[src/rtl/sar_pkg.sv]
// Shared definitions between the SAR conversion stage and its result buffer.
package sar_pkg;

    // Width of one SAR conversion code.
    localparam int DATA_W = 4;

    typedef logic [DATA_W-1:0] sar_code_t;

    // Width of a sum of 2^log2_avg codes: it can never exceed this width.
    function automatic int avg_w(input int log2_avg);
        return DATA_W + log2_avg;
    endfunction

endpackage

[src/rtl/sar_avg_buffer_if.sv]
// Sample-in / result-out handshake bundle of the SAR averaging buffer.
interface sar_avg_buffer_if
    import sar_pkg::*;
#(
    parameter int OUT_W = avg_w(2)
);

    logic             in_valid;   // one-cycle pulse per completed conversion
    sar_code_t        in_code;    // conversion code, meaningful while in_valid=1
    logic             out_valid;  // a block sum is waiting at the head
    logic [OUT_W-1:0] out_data;   // head block sum
    logic             out_ready;  // consumer takes the head this cycle

    // Buffer side.
    modport slave (
        input  in_valid, in_code, out_ready,
        output out_valid, out_data
    );

    // Producer / consumer side.
    modport master (
        output in_valid, in_code, out_ready,
        input  out_valid, out_data
    );

endinterface

[src/rtl/sar_result_fifo.sv]
// First-word-fall-through result FIFO; the head entry is always on head_data.
module sar_result_fifo #(
    parameter  int WIDTH = 6,
    parameter  int DEPTH = 4,
    localparam int AW    = $clog2(DEPTH),
    localparam int CW    = $clog2(DEPTH + 1)
) (
    input  logic             clk,
    input  logic             rst_n,
    input  logic             push,
    input  logic [WIDTH-1:0] push_data,
    input  logic             pop,
    output logic [WIDTH-1:0] head_data,
    output logic             empty,
    output logic             full,
    output logic [CW-1:0]    count
);

    // Pointers carry one extra wrap bit so full and empty are distinguishable.
    logic [AW:0]      wr_ptr_q, wr_ptr_d;
    logic [AW:0]      rd_ptr_q, rd_ptr_d;
    logic [WIDTH-1:0] mem_q [DEPTH];
    logic             do_push;
    logic             do_pop;

    assign empty = (wr_ptr_q == rd_ptr_q);
    assign full  = (wr_ptr_q[AW] != rd_ptr_q[AW]) &&
                   (wr_ptr_q[AW-1:0] == rd_ptr_q[AW-1:0]);
    assign count = CW'(wr_ptr_q - rd_ptr_q);

    assign head_data = mem_q[rd_ptr_q[AW-1:0]];

    // A pop frees a slot in the same cycle, so push while full is accepted then.
    assign do_pop  = pop && !empty;
    assign do_push = push && (!full || do_pop);

    // Pointer next-state.
    always_comb begin
        // NOTE: every always_comb output gets a default first so no latch is inferred.
        wr_ptr_d = wr_ptr_q;
        rd_ptr_d = rd_ptr_q;
        if (do_push) wr_ptr_d = wr_ptr_q + 1'b1;
        if (do_pop)  rd_ptr_d = rd_ptr_q + 1'b1;
    end

    // Pointer registers.
    always_ff @(posedge clk or negedge rst_n) begin
        // NOTE: state is written with non-blocking assignments so all flops update together.
        if (!rst_n) begin
            wr_ptr_q <= '0;
            rd_ptr_q <= '0;
        end else begin
            wr_ptr_q <= wr_ptr_d;
            rd_ptr_q <= rd_ptr_d;
        end
    end

    // Entry storage.
    always_ff @(posedge clk or negedge rst_n) begin
        // NOTE: storage is reset so the head reads 0 after reset; affordable at this depth.
        if (!rst_n) begin
            for (int i = 0; i < DEPTH; i++) mem_q[i] <= '0;
        end else if (do_push) begin
            mem_q[wr_ptr_q[AW-1:0]] <= push_data;
        end
    end

endmodule

[src/rtl/sar_avg_buffer.sv]
// Oversampling averager for SAR codes: sums blocks of 2^LOG2_AVG samples and
// queues each block sum in a small FWFT FIFO drained by a valid/ready consumer.
module sar_avg_buffer
    import sar_pkg::*;
#(
    parameter  int LOG2_AVG   = 2,
    parameter  int FIFO_DEPTH = 4,
    localparam int OUT_W      = avg_w(LOG2_AVG),
    localparam int CNT_W      = $clog2(FIFO_DEPTH + 1)
) (
    input  logic                clk,
    input  logic                rst_n,
    input  logic                enable,
    sar_avg_buffer_if.slave     bus,
    output logic [CNT_W-1:0]    fifo_count,
    output logic [LOG2_AVG-1:0] sample_idx,
    output logic                overflow,
    input  logic                clear_ovf
);

    localparam logic [LOG2_AVG-1:0] LAST_IDX = '1;

    logic [OUT_W-1:0]    acc_q, acc_d;
    logic [LOG2_AVG-1:0] idx_q, idx_d;
    logic                ovf_q, ovf_d;

    logic             accept;
    logic             block_done;
    logic [OUT_W-1:0] sum;
    logic             fifo_empty;
    logic             fifo_full;
    logic             pop;
    logic             drop;

    assign accept     = enable && bus.in_valid;
    assign block_done = accept && (idx_q == LAST_IDX);
    assign sum        = acc_q + OUT_W'(bus.in_code);

    assign pop  = bus.out_valid && bus.out_ready;
    assign drop = block_done && fifo_full && !pop;

    assign bus.out_valid = !fifo_empty;
    assign sample_idx    = idx_q;
    assign overflow      = ovf_q;

    sar_result_fifo #(
        .WIDTH (OUT_W),
        .DEPTH (FIFO_DEPTH)
    ) u_fifo (
        .clk       (clk),
        .rst_n     (rst_n),
        .push      (block_done),
        .push_data (sum),
        .pop       (pop),
        .head_data (bus.out_data),
        .empty     (fifo_empty),
        .full      (fifo_full),
        .count     (fifo_count)
    );

    // Accumulator / sample index / overflow next-state; enable low aborts the block.
    always_comb begin
        acc_d = acc_q;
        idx_d = idx_q;
        ovf_d = ovf_q;
        if (!enable) begin
            acc_d = '0;
            idx_d = '0;
        end else if (bus.in_valid) begin
            acc_d = block_done ? '0 : sum;
            idx_d = idx_q + 1'b1;
        end
        // A drop in the same cycle as a clear keeps the flag set.
        if (clear_ovf) ovf_d = 1'b0;
        if (drop)      ovf_d = 1'b1;
    end

    // Accumulator state registers.
    always_ff @(posedge clk or negedge rst_n) begin
        if (!rst_n) begin
            acc_q <= '0;
            idx_q <= '0;
            ovf_q <= 1'b0;
        end else begin
            acc_q <= acc_d;
            idx_q <= idx_d;
            ovf_q <= ovf_d;
        end
    end

endmodule
[src/flat_wrapper.sv]
// flat-port wrapper written by rule: the top's interface ports become plain ports
module sar_avg_buffer_flat import sar_pkg::*;
#(
    parameter  int LOG2_AVG   = 2,
    parameter  int FIFO_DEPTH = 4,
    localparam int OUT_W      = avg_w(LOG2_AVG),
    localparam int CNT_W      = $clog2(FIFO_DEPTH + 1)
)
  (clk, rst_n, enable, fifo_count, sample_idx, overflow, clear_ovf, bus_in_valid, bus_in_code, bus_out_ready, bus_out_valid, bus_out_data);
  sar_avg_buffer_if bus_i ();
  input  logic clk;
  input  logic rst_n;
  input  logic enable;
  output logic [CNT_W-1:0] fifo_count;
  output logic [LOG2_AVG-1:0] sample_idx;
  output logic overflow;
  input  logic clear_ovf;
  input wire logic [$bits(bus_i.in_valid)-1:0] bus_in_valid;
  input wire logic [$bits(bus_i.in_code)-1:0] bus_in_code;
  input wire logic [$bits(bus_i.out_ready)-1:0] bus_out_ready;
  output wire logic [$bits(bus_i.out_valid)-1:0] bus_out_valid;
  output wire logic [$bits(bus_i.out_data)-1:0] bus_out_data;
  assign bus_i.in_valid = bus_in_valid;
  assign bus_i.in_code = bus_in_code;
  assign bus_i.out_ready = bus_out_ready;
  assign bus_out_valid = bus_i.out_valid;
  assign bus_out_data = bus_i.out_data;
  sar_avg_buffer #(.LOG2_AVG(LOG2_AVG), .FIFO_DEPTH(FIFO_DEPTH)) u_core (.clk(clk), .rst_n(rst_n), .enable(enable), .bus(bus_i), .fifo_count(fifo_count), .sample_idx(sample_idx), .overflow(overflow), .clear_ovf(clear_ovf));
endmodule
[config.mk]
export PLATFORM = ihp-sg13g2
export DESIGN_NAME = sar_avg_buffer_flat
export DESIGN_NICKNAME = d
export VERILOG_FILES = /design/src/rtl/sar_pkg.sv /design/src/rtl/sar_avg_buffer_if.sv /design/src/rtl/sar_result_fifo.sv /design/src/rtl/sar_avg_buffer.sv /design/src/flat_wrapper.sv
export SDC_FILE = /design/constraint.sdc
export NUM_CORES = 1
export LEC_CHECK = 0
export ABC_AREA = 1
export BUFFER_PORTS_ARGS = -buffer_cell sg13g2_buf_2
export CORE_MARGIN = 22
export CORE_UTILIZATION = 25
export DETAILED_ROUTE_END_ITERATION = 8
export PLACE_DENSITY = 0.5
export SLEW_MARGIN = 20
export SYNTH_ARGS = -nofsm -noshare
export SYNTH_HDL_FRONTEND = slang
export SYNTH_SLANG_ARGS = --single-unit
[constraint.sdc]
create_clock -name clk -period 1.5 [get_ports clk]
set_input_delay 0.075 -clock clk [delete_from_list [all_inputs] [get_ports clk]]
set_output_delay 0.075 -clock clk [all_outputs]
set_load 0.005 [all_outputs]
==> run_results.csv, run 1 <==
group,metric,value,unit
setup_path,worstPathRequired,1420,ps
setup_path,critPathKind,"reg2out",
final_layout,layout-drive-gt1-share,17.5,%
route,detail-route-antenna-nets,0,
route,totalWireLength,6.04,mm
timing,maximum_clock_rate,757,MHz
setup_path,worst-endpoint-arrival,1250,ps
route,route.detailed.drc,0,
route,first_iter_violations,51,
pwr,leakage_power_of_the_design,634,nW
cts,cts-root-buf,"sg13g2_buf_4",
setup_path,r2r_slack,200,ps
final_layout,final_net_count,263,
timing,total_setup_violations_reported_at_the_end_of_the_flow,0,
place,port_buffer_count,22,
global_route,gr-total-overflow,0,
hold_path,hp-class,"in2reg",
flow_run,drv_cap,0,
pwr,vdd_drop_max,0.00858,V
setup_path,worst-path-max-fanout,8,
timing,timing.max_slew.rel_slack,88.0,%
global_route,grt_use_total,3.28,%
synthesis,postSynthCellCount,210,
route,route.detailed.wl_per_inst,24.0,um
timing,period_minus_slack,1320,ps
timing,timing_hold_violations_final,0,
synthesis,netlist.top_cell.by_area,"sg13g2_dfrbpq_1",
place,place.gp.congestion,0.465,
cts,tritoncts,"built",
global_route,grt_start_max_net_pins,9,
route,drt_pre_antenna_iters,4,
setup_path,kind_of_end_point_of_the_critical_path,"output pin",
cts,clk_transition_reported_paths,40,ps
route,routed-via-count,1433,
cts,clock_latency_on_the_worst_skew_pair,230,ps
synthesis,post_synth_num_cell_types,19,
die,boundaryPins,23,
die,die_y,163,um
final_layout,antennaDiodeCount,0,
synthesis,leading_post_synthesis_cells_by_cell_area,"sg13g2_dfrbpq_1 (54%), sg13g2_nand2_1 (9.0%), sg13g2_mux2_1 (6.1%), sg13g2_o21ai_1 (4.6%), sg13g2_nand3_1 (4.3%)",
pwr,p_per_area,903,nW/um^2
route,detail_route.vias_per_cell,5.69,
place,post-dp-hpwl,4.70,mm
timing,fanout_violations,0,
global_route,antenna_found_initial,0,
final_layout,final_area,3940,um^2
setup_path,timing.critical_path.from_type,"flop",
synthesis,post_synth.cell_area_avg,16.9,um^2
synthesis,netlist.area_leader.share,53.8,%
die,tapcell.inserted,0,
cts,htree_num_levels,3,
die,initial_core_util,25.5,%
die,core_area,13900,um^2
cts,cts-root-to-sink-buffers,2,
timing,timing_max_transition_violations_final,0,
place,placement.cell_area,3790,um^2
cts,cts_bufs_inserted,9,
synthesis,synth_seq_area_share,53.8,%
synthesis,synth_warnings,1,
timing,min_period_over_period,88.1,%
global_route,global_route_wire_length_before_repair,9.35,mm
synthesis,mappedNetlistNets,220,
timing,final.setup.tns,0,ps
final_layout,area_growth_from_synthesis_to_layout,11.0,%
synthesis,synth.ff_latch_count,39,
global_route,first_global_vias,1513,
status,status,"finished clean",
timing,finalClockSkew,8.11,ps
cts,clock_sink_count,39,
die,dieWidth,163,um
synthesis,syn_area,3550,um^2
cts,total_of_cells_resized_after_clock_tree_synthesis,0,
die,die_area,26600,um^2
die,placement_rows,31,
timing,tightest_slew,300,ps
timing,grt_setup_unrepaired,"no",
[cell usage in the layout (no fill, tap or decap), drive strengths merged]
| cell type | netlist | final |
|---|---|---|
| nand2 | 46 | 46 |
| nor2 | 13 | 13 |
| a21oi | 11 | 11 |
| xnor2 | 5 | 5 |
| dlygate4sd3 | 0 | 1 |
| buf | 4 | 44 |
| nand2b | 9 | 9 |
| nand3 | 17 | 17 |
| inv | 19 | 20 |
| nor2b | 3 | 3 |
| mux2 | 12 | 12 |
| xor2 | 10 | 10 |
| nor3 | 4 | 4 |
| o21ai | 18 | 18 |
| dfrbpq | 39 | 39 |
[power by group]
group,internal (mW),total [mW],switching [mW]
clock network,0.222,0.456,0.234
registers,1.91,2.06,0.147
logic,0.492,1.04,0.550
total,2.63,3.56,0.931
[flip-flops by register name (all words and copies together) (netlist names)]
name                    cells
u_core.acc_q                6
u_core.sample_idx           2
u_core.overflow             1
u_core.u_fifo.rd_ptr_q      3
u_core.u_fifo.mem_q        24
u_core.u_fifo.wr_ptr_q      3
[cell families (layout without fill, tap and decap cells)]
kind of cell | Yosys count | in the layout | synth area share, %
and+or+nand+nor | 92 | 92 | 21.8
DFF | 39 | 39 | 53.8
muxes | 12 | 12 | 6.13
xor gates and xnor gates | 15 | 15 | 6.13
AOI/OAI and AO/OA | 29 | 29 | 7.41
buffers and inverters | 23 | 65 | 4.70
[cell usage after synthesis]
cell / number
sg13g2_nand2_1: 44
sg13g2_dfrbpq_1: 39
sg13g2_inv_1: 19
sg13g2_o21ai_1: 18
sg13g2_nand3_1: 17
sg13g2_mux2_1: 12
sg13g2_a21oi_1: 11
sg13g2_nor2_1: 11
sg13g2_xor2_1: 10
sg13g2_nand2b_1: 9
sg13g2_xnor2_1: 5
sg13g2_nor3_2: 4
sg13g2_buf_8: 2
sg13g2_nand2_2: 2
sg13g2_nor2_2: 2
sg13g2_nor2b_1: 2
sg13g2_buf_1: 1
sg13g2_buf_2: 1
sg13g2_nor2b_2: 1
[metal layers]
metal | routed length, um | up-vias | GRT usage [%] | part of all wire, %
Metal1 | - | 798 | - | -
Metal2 | 3390 | 625 | 8.42 | 56
Metal3 | 2600 | 10 | 5.11 | 43
Metal4 | 55 | 0 | 0 | 0.91
Metal5 | 0 | - | 0 | 0
[final timing paths]
check / cells after the start / end / from
worst max-delay path: 7 / bus_out_data[3] / u_core.u_fifo.rd_ptr_q[0]$_DFFE_PN0P_
worst min-delay path: 3 / u_core.sample_idx[1]$_DFFE_PN0P_ / enable
worst max register to register: 7 / u_core.u_fifo.mem_q[1]$_DFFE_PN0P_ / u_core.u_fifo.wr_ptr_q[1]$_DFFE_PN0P_
worst min register to register: 1 / u_core.u_fifo.rd_ptr_q[2]$_DFFE_PN0P_ / u_core.u_fifo.rd_ptr_q[2]$_DFFE_PN0P_
max in group asynchronous: 3 / u_core.u_fifo.mem_q[6]$_DFFE_PN0P_ / rst_n
min in group asynchronous: 1 / u_core.u_fifo.mem_q[11]$_DFFE_PN0P_ / rst_n
[through the flow]
stage	total power, mW	utilization, %	worst slack, ps	instances	hold WS, ps
2_1_floorplan	2.76	-	324	210	156
3_3_place_gp	3.15	27.2	247	241	220
3_5_place_dp	3.15	27.2	211	241	226
4_1_cts	3.61	28.3	138	252	45.3
5_1_grt	3.78	28.3	42.4	252	51.1
6_report	3.56	28.3	179	252	63.0
[repair_timing]
action,4_1_cts,5_1_grt
hold buffers,1,0
setup buffers,0,0
hold endpoints to repair,1,0
[worst max-delay path: stages (launching register included)]
cell,delay (ps)
sg13g2_dfrbpq_1,190
sg13g2_buf_1,150
sg13g2_inv_1,130
sg13g2_buf_1,180
sg13g2_a21oi_1,90
sg13g2_o21ai_1,50
sg13g2_nand3_1,110
sg13g2_buf_2,110
[layout make-up]
type	count	area, um^2
Clock buffer	9	131
Clock inverter	1	5.44
Fill cell	981	10000
Inverter	19	103
Multi-Input combinational cell	148	1470
Sequential cell	39	1910
Timing Repair Buffer	36	318
(Power assumes the default switching activity.)
==> run 2: changes to the inputs <==
ABC_AREA = not set   (was 1)
==> run 2 against run 1 <==
Synthesized cell count is 23% lower. Utilization is 0.24 points lower. Critical path type is now reg2reg. Die area is 0.71% higher. Cell count is 21% lower. Clock power is 1% higher. Setup slack worse by 45 ps. Sequential power is 21% lower. Fmax is 3.3% lower. Wire length is 1.8% higher. Total power is 23% lower. Sequential cell count stayed put.
==> run_results.csv, run 2 <==
group,metric,value,unit
setup_path,timing.critical_path.from_type,"flop",
place,port_buffer_count,22,
setup_path,worst_flop_to_flop_path_endpoint,"u_core.u_fifo.mem_q[4]$_DFFE_PN0P_",
global_route,first_global_vias,1407,
route,route.detailed.drc,0,
pwr,leakage_power_of_the_design,649,nW
route,wl_metal3,3.24,mm
synthesis,post_synth_num_cell_types,25,
timing,maximum_clock_rate,732,MHz
final_layout,top_regs,"u_core.u_fifo.mem_q (24), u_core.acc_q (6)",
final_layout,layout-drive-gt1-share,18.6,%
synthesis,synthTopCellsByCount,"sg13g2_dfrbpq_1 (39), sg13g2_mux2_1 (26), sg13g2_xnor2_1 (15)",
synthesis,synth_seq_area_share,53.3,%
global_route,antenna_found_initial,0,
timing,min_period_over_period,91.1,%
timing,period_minus_slack,1370,ps
route,dr_wl_metal4,10,um
cts,clock_sink_count,39,
timing,tightest_slew,302,ps
final_layout,layout_commonest_cell,"sg13g2_dfrbpq_1",
synthesis,netlist.area_leader.share,53.3,%
synthesis,leading_post_synthesis_cells_by_cell_area,"sg13g2_dfrbpq_1 (53%), sg13g2_mux2_1 (13%), sg13g2_mux4_1 (6.4%), sg13g2_xnor2_1 (6.1%), sg13g2_xor2_1 (2.8%)",
timing,timing.max_slew.rel_slack,88.0,%
die,tapcell.inserted,0,
final_layout,max_reg_flops,24,
pwr,vdd_drop_max,0.0116,V
route,routedLengthmetal2,2.90,mm
timing,final.setup.tns,0,ps
timing,total_setup_violations_reported_at_the_end_of_the_flow,0,
route,detail-route-antenna-nets,0,
hold_path,hp-class,"in2reg",
setup_path,worstPathRequired,1610,ps
final_layout,nFillCells,923,
die,initial_core_util,25.6,%
setup_path,worst-endpoint-arrival,1480,ps
cts,cts-root-to-sink-buffers,2,
route,route.detailed.wl_per_inst,30.9,um
place,placement.cell_area,3790,um^2
cts,cts-root-buf,"sg13g2_buf_4",
synthesis,mappedNetlistNets,171,
die,die_area,26800,um^2
global_route,grt_use_total,3.33,%
final_layout,final_net_count,210,
setup_path,worst-path-max-fanout,6,
global_route,grt_start_max_net_pins,9,
cts,tritoncts,"built",
setup_path,r2r-start,"u_core.acc_q[0]$_DFFE_PN0P_",
synthesis,yosys_most_used_dff,"sg13g2_dfrbpq_1",
die,boundaryPins,23,
timing,timing_max_transition_violations_final,0,
final_layout,antennaDiodeCount,0,
hold_path,hold_end,"u_core.overflow$_DFFE_PN0P_",
final_layout,final_area,3920,um^2
route,totalWireLength,6.15,mm
die,dieWidth,164,um
flow_run,drv_cap,0,
cts,clk_transition_reported_paths,40,ps
place,place.gp.congestion,0.483,
place,post-dp-hpwl,4.60,mm
route,first_iter_violations,54,
synthesis,most_repeated_cell_in_the_gate_level_netlist_after_synthesis,"sg13g2_dfrbpq_1",
synthesis,postSynthCellCount,161,
route,detail_route.vias_per_cell,6.23,
route,drt_pre_antenna_iters,4,
timing,finalClockSkew,5.57,ps
cts,holdBufCountCts,0,
final_layout,area_growth_from_synthesis_to_layout,9.41,%
final_layout,largest_register,"u_core.u_fifo.mem_q",
route,routed-via-count,1239,
timing,grt_setup_unrepaired,"no",
global_route,gr-total-overflow,0,
status,status,"finished clean",
cts,clock_latency_on_the_worst_skew_pair,230,ps
setup_path,length_in_cells_of_the_worst_reg_to_reg_path,5,
timing,final.hold.worst_slack,47.9,ps
cts,htree_num_levels,3,
pwr,p_per_area,701,nW/um^2
die,placement_rows,31,
die,die_y,164,um
global_route,global_route_wire_length_before_repair,9.46,mm
setup_path,critPathKind,"reg2reg",
cts,cts.repair_timing.setup_buffer_count,0,
synthesis,netlist.top_cell.by_area,"sg13g2_dfrbpq_1",
cts,total_of_cells_resized_after_clock_tree_synthesis,0,
setup_path,r2r_slack,130,ps
synthesis,syn_area,3590,um^2
synthesis,synth.ff_latch_count,39,
hold_path,timing.hold.worst.start,"clear_ovf",
die,core_area,14000,um^2
timing,timing_hold_violations_final,0,
cts,cts_bufs_inserted,9,
synthesis,synth_warnings,1,
final_layout,layout_common_cells,"sg13g2_dfrbpq_1 (39), sg13g2_mux2_1 (26), sg13g2_buf_2 (24)",
synthesis,post_synth.cell_area_avg,22.3,um^2
hold_path,hold-path-cell-count,3,
setup_path,kind_of_end_point_of_the_critical_path,"flop",
timing,fanout_violations,0,
[run 2: worst max-delay path by stage]
stage               slack [ps]                                   to                             startpoint
floorplan                  340  u_core.u_fifo.mem_q[15]$_DFFE_PN0P_  u_core.u_fifo.wr_ptr_q[1]$_DFFE_PN0P_
global placement           160   u_core.u_fifo.mem_q[4]$_DFFE_PN0P_            u_core.acc_q[0]$_DFFE_PN0P_
detailed placement         130   u_core.u_fifo.mem_q[4]$_DFFE_PN0P_            u_core.acc_q[0]$_DFFE_PN0P_
CTS                        120   u_core.u_fifo.mem_q[4]$_DFFE_PN0P_            u_core.acc_q[0]$_DFFE_PN0P_
global route                 9  u_core.u_fifo.mem_q[16]$_DFFE_PN0P_            u_core.acc_q[0]$_DFFE_PN0P_
finish                     130   u_core.u_fifo.mem_q[4]$_DFFE_PN0P_            u_core.acc_q[0]$_DFFE_PN0P_
[run 2: critical path, cell delays in order (launching register included)]
cell and delay, ps:
sg13g2_dfrbpq_1 240, sg13g2_nand3_1 130, sg13g2_a221oi_1 300, sg13g2_o21ai_1 190, sg13g2_xnor2_1 230, sg13g2_mux2_1 150
[run 2: logic make-up (layout without fill, tap and decap cells)]
group / after synthesis / count (layout) / synth area share, %
simple gates: 42 / 42 / 10.8
flops: 39 / 39 / 53.3
mux: 32 / 32 / 19.5
xor+xnor: 22 / 22 / 8.91
compound gates: 16 / 16 / 4.40
buf+inv: 10 / 48 / 3.04
[run 2: layout make-up]
type                       instances  area [um^2]  share of cell area (%)
sequential                        39         1910                    48.7
timing repair buffer              33          283                    7.22
clock buffer                       9          131                    3.33
inverter                           5         27.2                   0.694
clock inverter                     1         5.44                   0.139
multi-input combinational        112         1570                    39.9
[run 2: routing by layer]
metal   vias to the layer above  part of all wire, %  GRT usage (%)
Metal2                      555                   47           7.06
Metal1                      681                    -              -
Metal3                        3                   53           6.30
Metal5                        -                    0              0
Metal4                        0                 0.16              0
[run 2: power by group]
| part | switching, mW | internal, mW |
|---|---|---|
| clock | 0.240 | 0.222 |
| combinational | 0.287 | 0.383 |
| sequential | 0.0600 | 1.56 |
[run 2: through the flow]
stage	setup slack, ps	total power, mW	cells	util [%]
floorplan	344	2.12	161	-
global placement	155	2.31	189	27.0
detailed placement	130	2.32	189	27.0
CTS	121	2.78	199	28.0
global route	8.90	2.88	199	28.0
finish	134	2.75	199	28.0
==> run 3: changes to the inputs <==
ABC_AREA = 1   (was not set)
clock period = 1.3 ns   (was 1.5 ns; I/O delays follow)
==> run 3 against run 2 <==
Die area down 0.71%. Utilization up 0.70 points. Via count up 17%. Critical path type unchanged. Critical path depth up 2. Clock skew down 3.1 ps. Highest routed layer unchanged. Largest cell class unchanged. Clock power up 13%. Critical endpoint is now u_core.u_fifo.mem_q[15]$_DFFE_PN0P_.
==> run_results.csv, run 3 (synthesis gave the netlist of run 1 again) <==
group,metric,value,unit
die,core_area,13900,um^2
route,detail-route-antenna-nets,0,
pwr,leakage_power_of_the_design,634,nW
final_layout,final_net_count,268,
cts,cts-root-to-sink-buffers,2,
final_layout,final_core_util,28.7,%
timing,timing_max_transition_violations_final,0,
place,place.gp.congestion,0.465,
die,die_y,163,um
timing,fanout_violations,0,
pwr,vdd_drop_max,0.00852,V
timing,tightest_slew,278,ps
cts,htree_num_levels,3,
place,post-dp-hpwl,4.82,mm
hold_path,hp-class,"in2reg",
route,first_iter_violations,49,
final_layout,nFillCells,954,
die,tapcell.inserted,0,
final_layout,area_growth_from_synthesis_to_layout,12.8,%
timing,total_setup_violations_reported_at_the_end_of_the_flow,0,
pwr,power,4.13,mW
die,initial_core_util,25.5,%
global_route,grt_start_max_net_pins,9,
timing,timing_hold_violations_final,0,
cts,cts_bufs_inserted,9,
global_route,grt_use_total,3.44,%
final_layout,top_regs,"u_core.u_fifo.mem_q (24), u_core.acc_q (6)",
route,detail_route.vias_per_cell,5.62,
route,route.detailed.drc,0,
cts,tritoncts,"built",
timing,post-route-worst-setup-slack,138,ps
setup_path,timing.critical_path.from_type,"flop",
timing,grt_setup_unrepaired,"no",
final_layout,largest_register,"u_core.u_fifo.mem_q",
flow_run,drv_cap,0,
cts,clock_sink_count,39,
timing,maximum_clock_rate,861,MHz
cts,clk_transition_reported_paths,40,ps
global_route,first_global_vias,1558,
timing,timing.max_slew.rel_slack,88.9,%
cts,cts-root-buf,"sg13g2_buf_4",
final_layout,layout_common_cells,"sg13g2_nand2_1 (43), sg13g2_dfrbpq_1 (39), sg13g2_buf_2 (27)",
timing,period_minus_slack,1160,ps
timing,final.hold.worst_slack,52.8,ps
status,status,"finished clean",
route,drt_pre_antenna_iters,4,
die,dieWidth,163,um
setup_path,worstPathRequired,1410,ps
final_layout,layoutNonFillerInstCount,257,
final_layout,final_area,4000,um^2
final_layout,layout_commonest_cell,"sg13g2_nand2_1",
die,die_area,26600,um^2
final_layout,antennaDiodeCount,0,
route,route.detailed.wl_per_inst,24.2,um
die,boundaryPins,23,
route,routed-via-count,1445,
timing,min_period_over_period,89.4,%
global_route,global_route_wire_length_before_repair,9.78,mm
place,placed_cells_incl_taps,245,
final_layout,layout-drive-gt1-share,19.1,%
timing,final.setup.tns,0,ps
global_route,antenna_found_initial,0,
place,placement.cell_area,3830,um^2
timing,finalClockSkew,2.46,ps
cts,clock_latency_on_the_worst_skew_pair,230,ps
global_route,gr-total-overflow,0,
pwr,p_per_area,1030,nW/um^2
setup_path,r2r_slack,140,ps
die,placement_rows,31,
setup_path,worst-path-max-fanout,6,
setup_path,kind_of_end_point_of_the_critical_path,"flop",
place,pre_cts_ws,107,ps
route,totalWireLength,6.22,mm
setup_path,worst-endpoint-arrival,1270,ps
final_layout,max_reg_flops,24,
setup_path,critPathKind,"reg2reg",
place,port_buffer_count,22,
run 3: cell count changes in the layout (fill, tap and decap cells not counted), moves of 5 or more:
cell             change
sg13g2_inv_1        +13
sg13g2_nand2b_1      +5
sg13g2_mux4_1        -6
sg13g2_mux2_1       -14
sg13g2_a21oi_1       +6
sg13g2_xnor2_1      -10
sg13g2_o21ai_1      +12
sg13g2_nand2_1      +32
sg13g2_nand3_1      +13
run 3: worst paths after layout:
check	startpoint	end	depth (start not counted)
hold reg to reg	u_core.u_fifo.rd_ptr_q[2]$_DFFE_PN0P_	u_core.u_fifo.rd_ptr_q[2]$_DFFE_PN0P_	1
hold / removal	enable	u_core.sample_idx[1]$_DFFE_PN0P_	3
setup / recovery	u_core.u_fifo.wr_ptr_q[2]$_DFFE_PN0P_	u_core.u_fifo.mem_q[15]$_DFFE_PN0P_	7
max in group asynchronous	rst_n	u_core.u_fifo.mem_q[20]$_DFFE_PN0P_	3
setup reg to reg	u_core.u_fifo.wr_ptr_q[2]$_DFFE_PN0P_	u_core.u_fifo.mem_q[15]$_DFFE_PN0P_	7
min in group asynchronous	rst_n	u_core.u_fifo.wr_ptr_q[0]$_DFFE_PN0P_	1
run 3: layout make-up:
| type | instances | area, um^2 | area share (%) |
|---|---|---|---|
| flip-flops and latches | 39 | 1910 | 47.7 |
| repair buffers | 41 | 372 | 9.29 |
| multi-input cells | 148 | 1480 | 37.0 |
| clock buffers | 9 | 131 | 3.26 |
| inverters | 19 | 105 | 2.63 |
| clock inverters | 1 | 5.44 | 0.136 |
run 3: critical path: stages, from the launching register on:
cell and delay [ps]:
sg13g2_dfrbpq_1 210, sg13g2_xnor2_1 160, sg13g2_nor2_2 70, sg13g2_nand2_2 40, sg13g2_nand2_2 110, sg13g2_nor3_2 110
sg13g2_buf_1 160, sg13g2_mux2_1 180
run 3: timing repair:
| item | in CTS | in global routing |
|---|---|---|
| setup endpoints to repair | 6 | 15 |
| gates resized for setup | 2 | 5 |
| endpoints found under the hold margin | 1 | 0 |
| pin swaps | 0 | 2 |
| hold buffers | 1 | 0 |
| setup buffers | 0 | 1 |
run 3: power by group:
part           switching (mW)  internal [mW]
clock network           0.265          0.256
registers               0.146           2.21
logic                   0.667          0.589
run 3: metal layers:
| metal | track usage, % | up-vias | part of all wire (%) | wire length [um] |
|---|---|---|---|---|
| Metal1 | - | 808 | - | - |
| Metal2 | 8.77 | 631 | 57 | 3520 |
| Metal3 | 5.39 | 6 | 43 | 2690 |
| Metal4 | 0 | 0 | 0.27 | 17 |
| Metal5 | 0 | - | 0 | 0 |
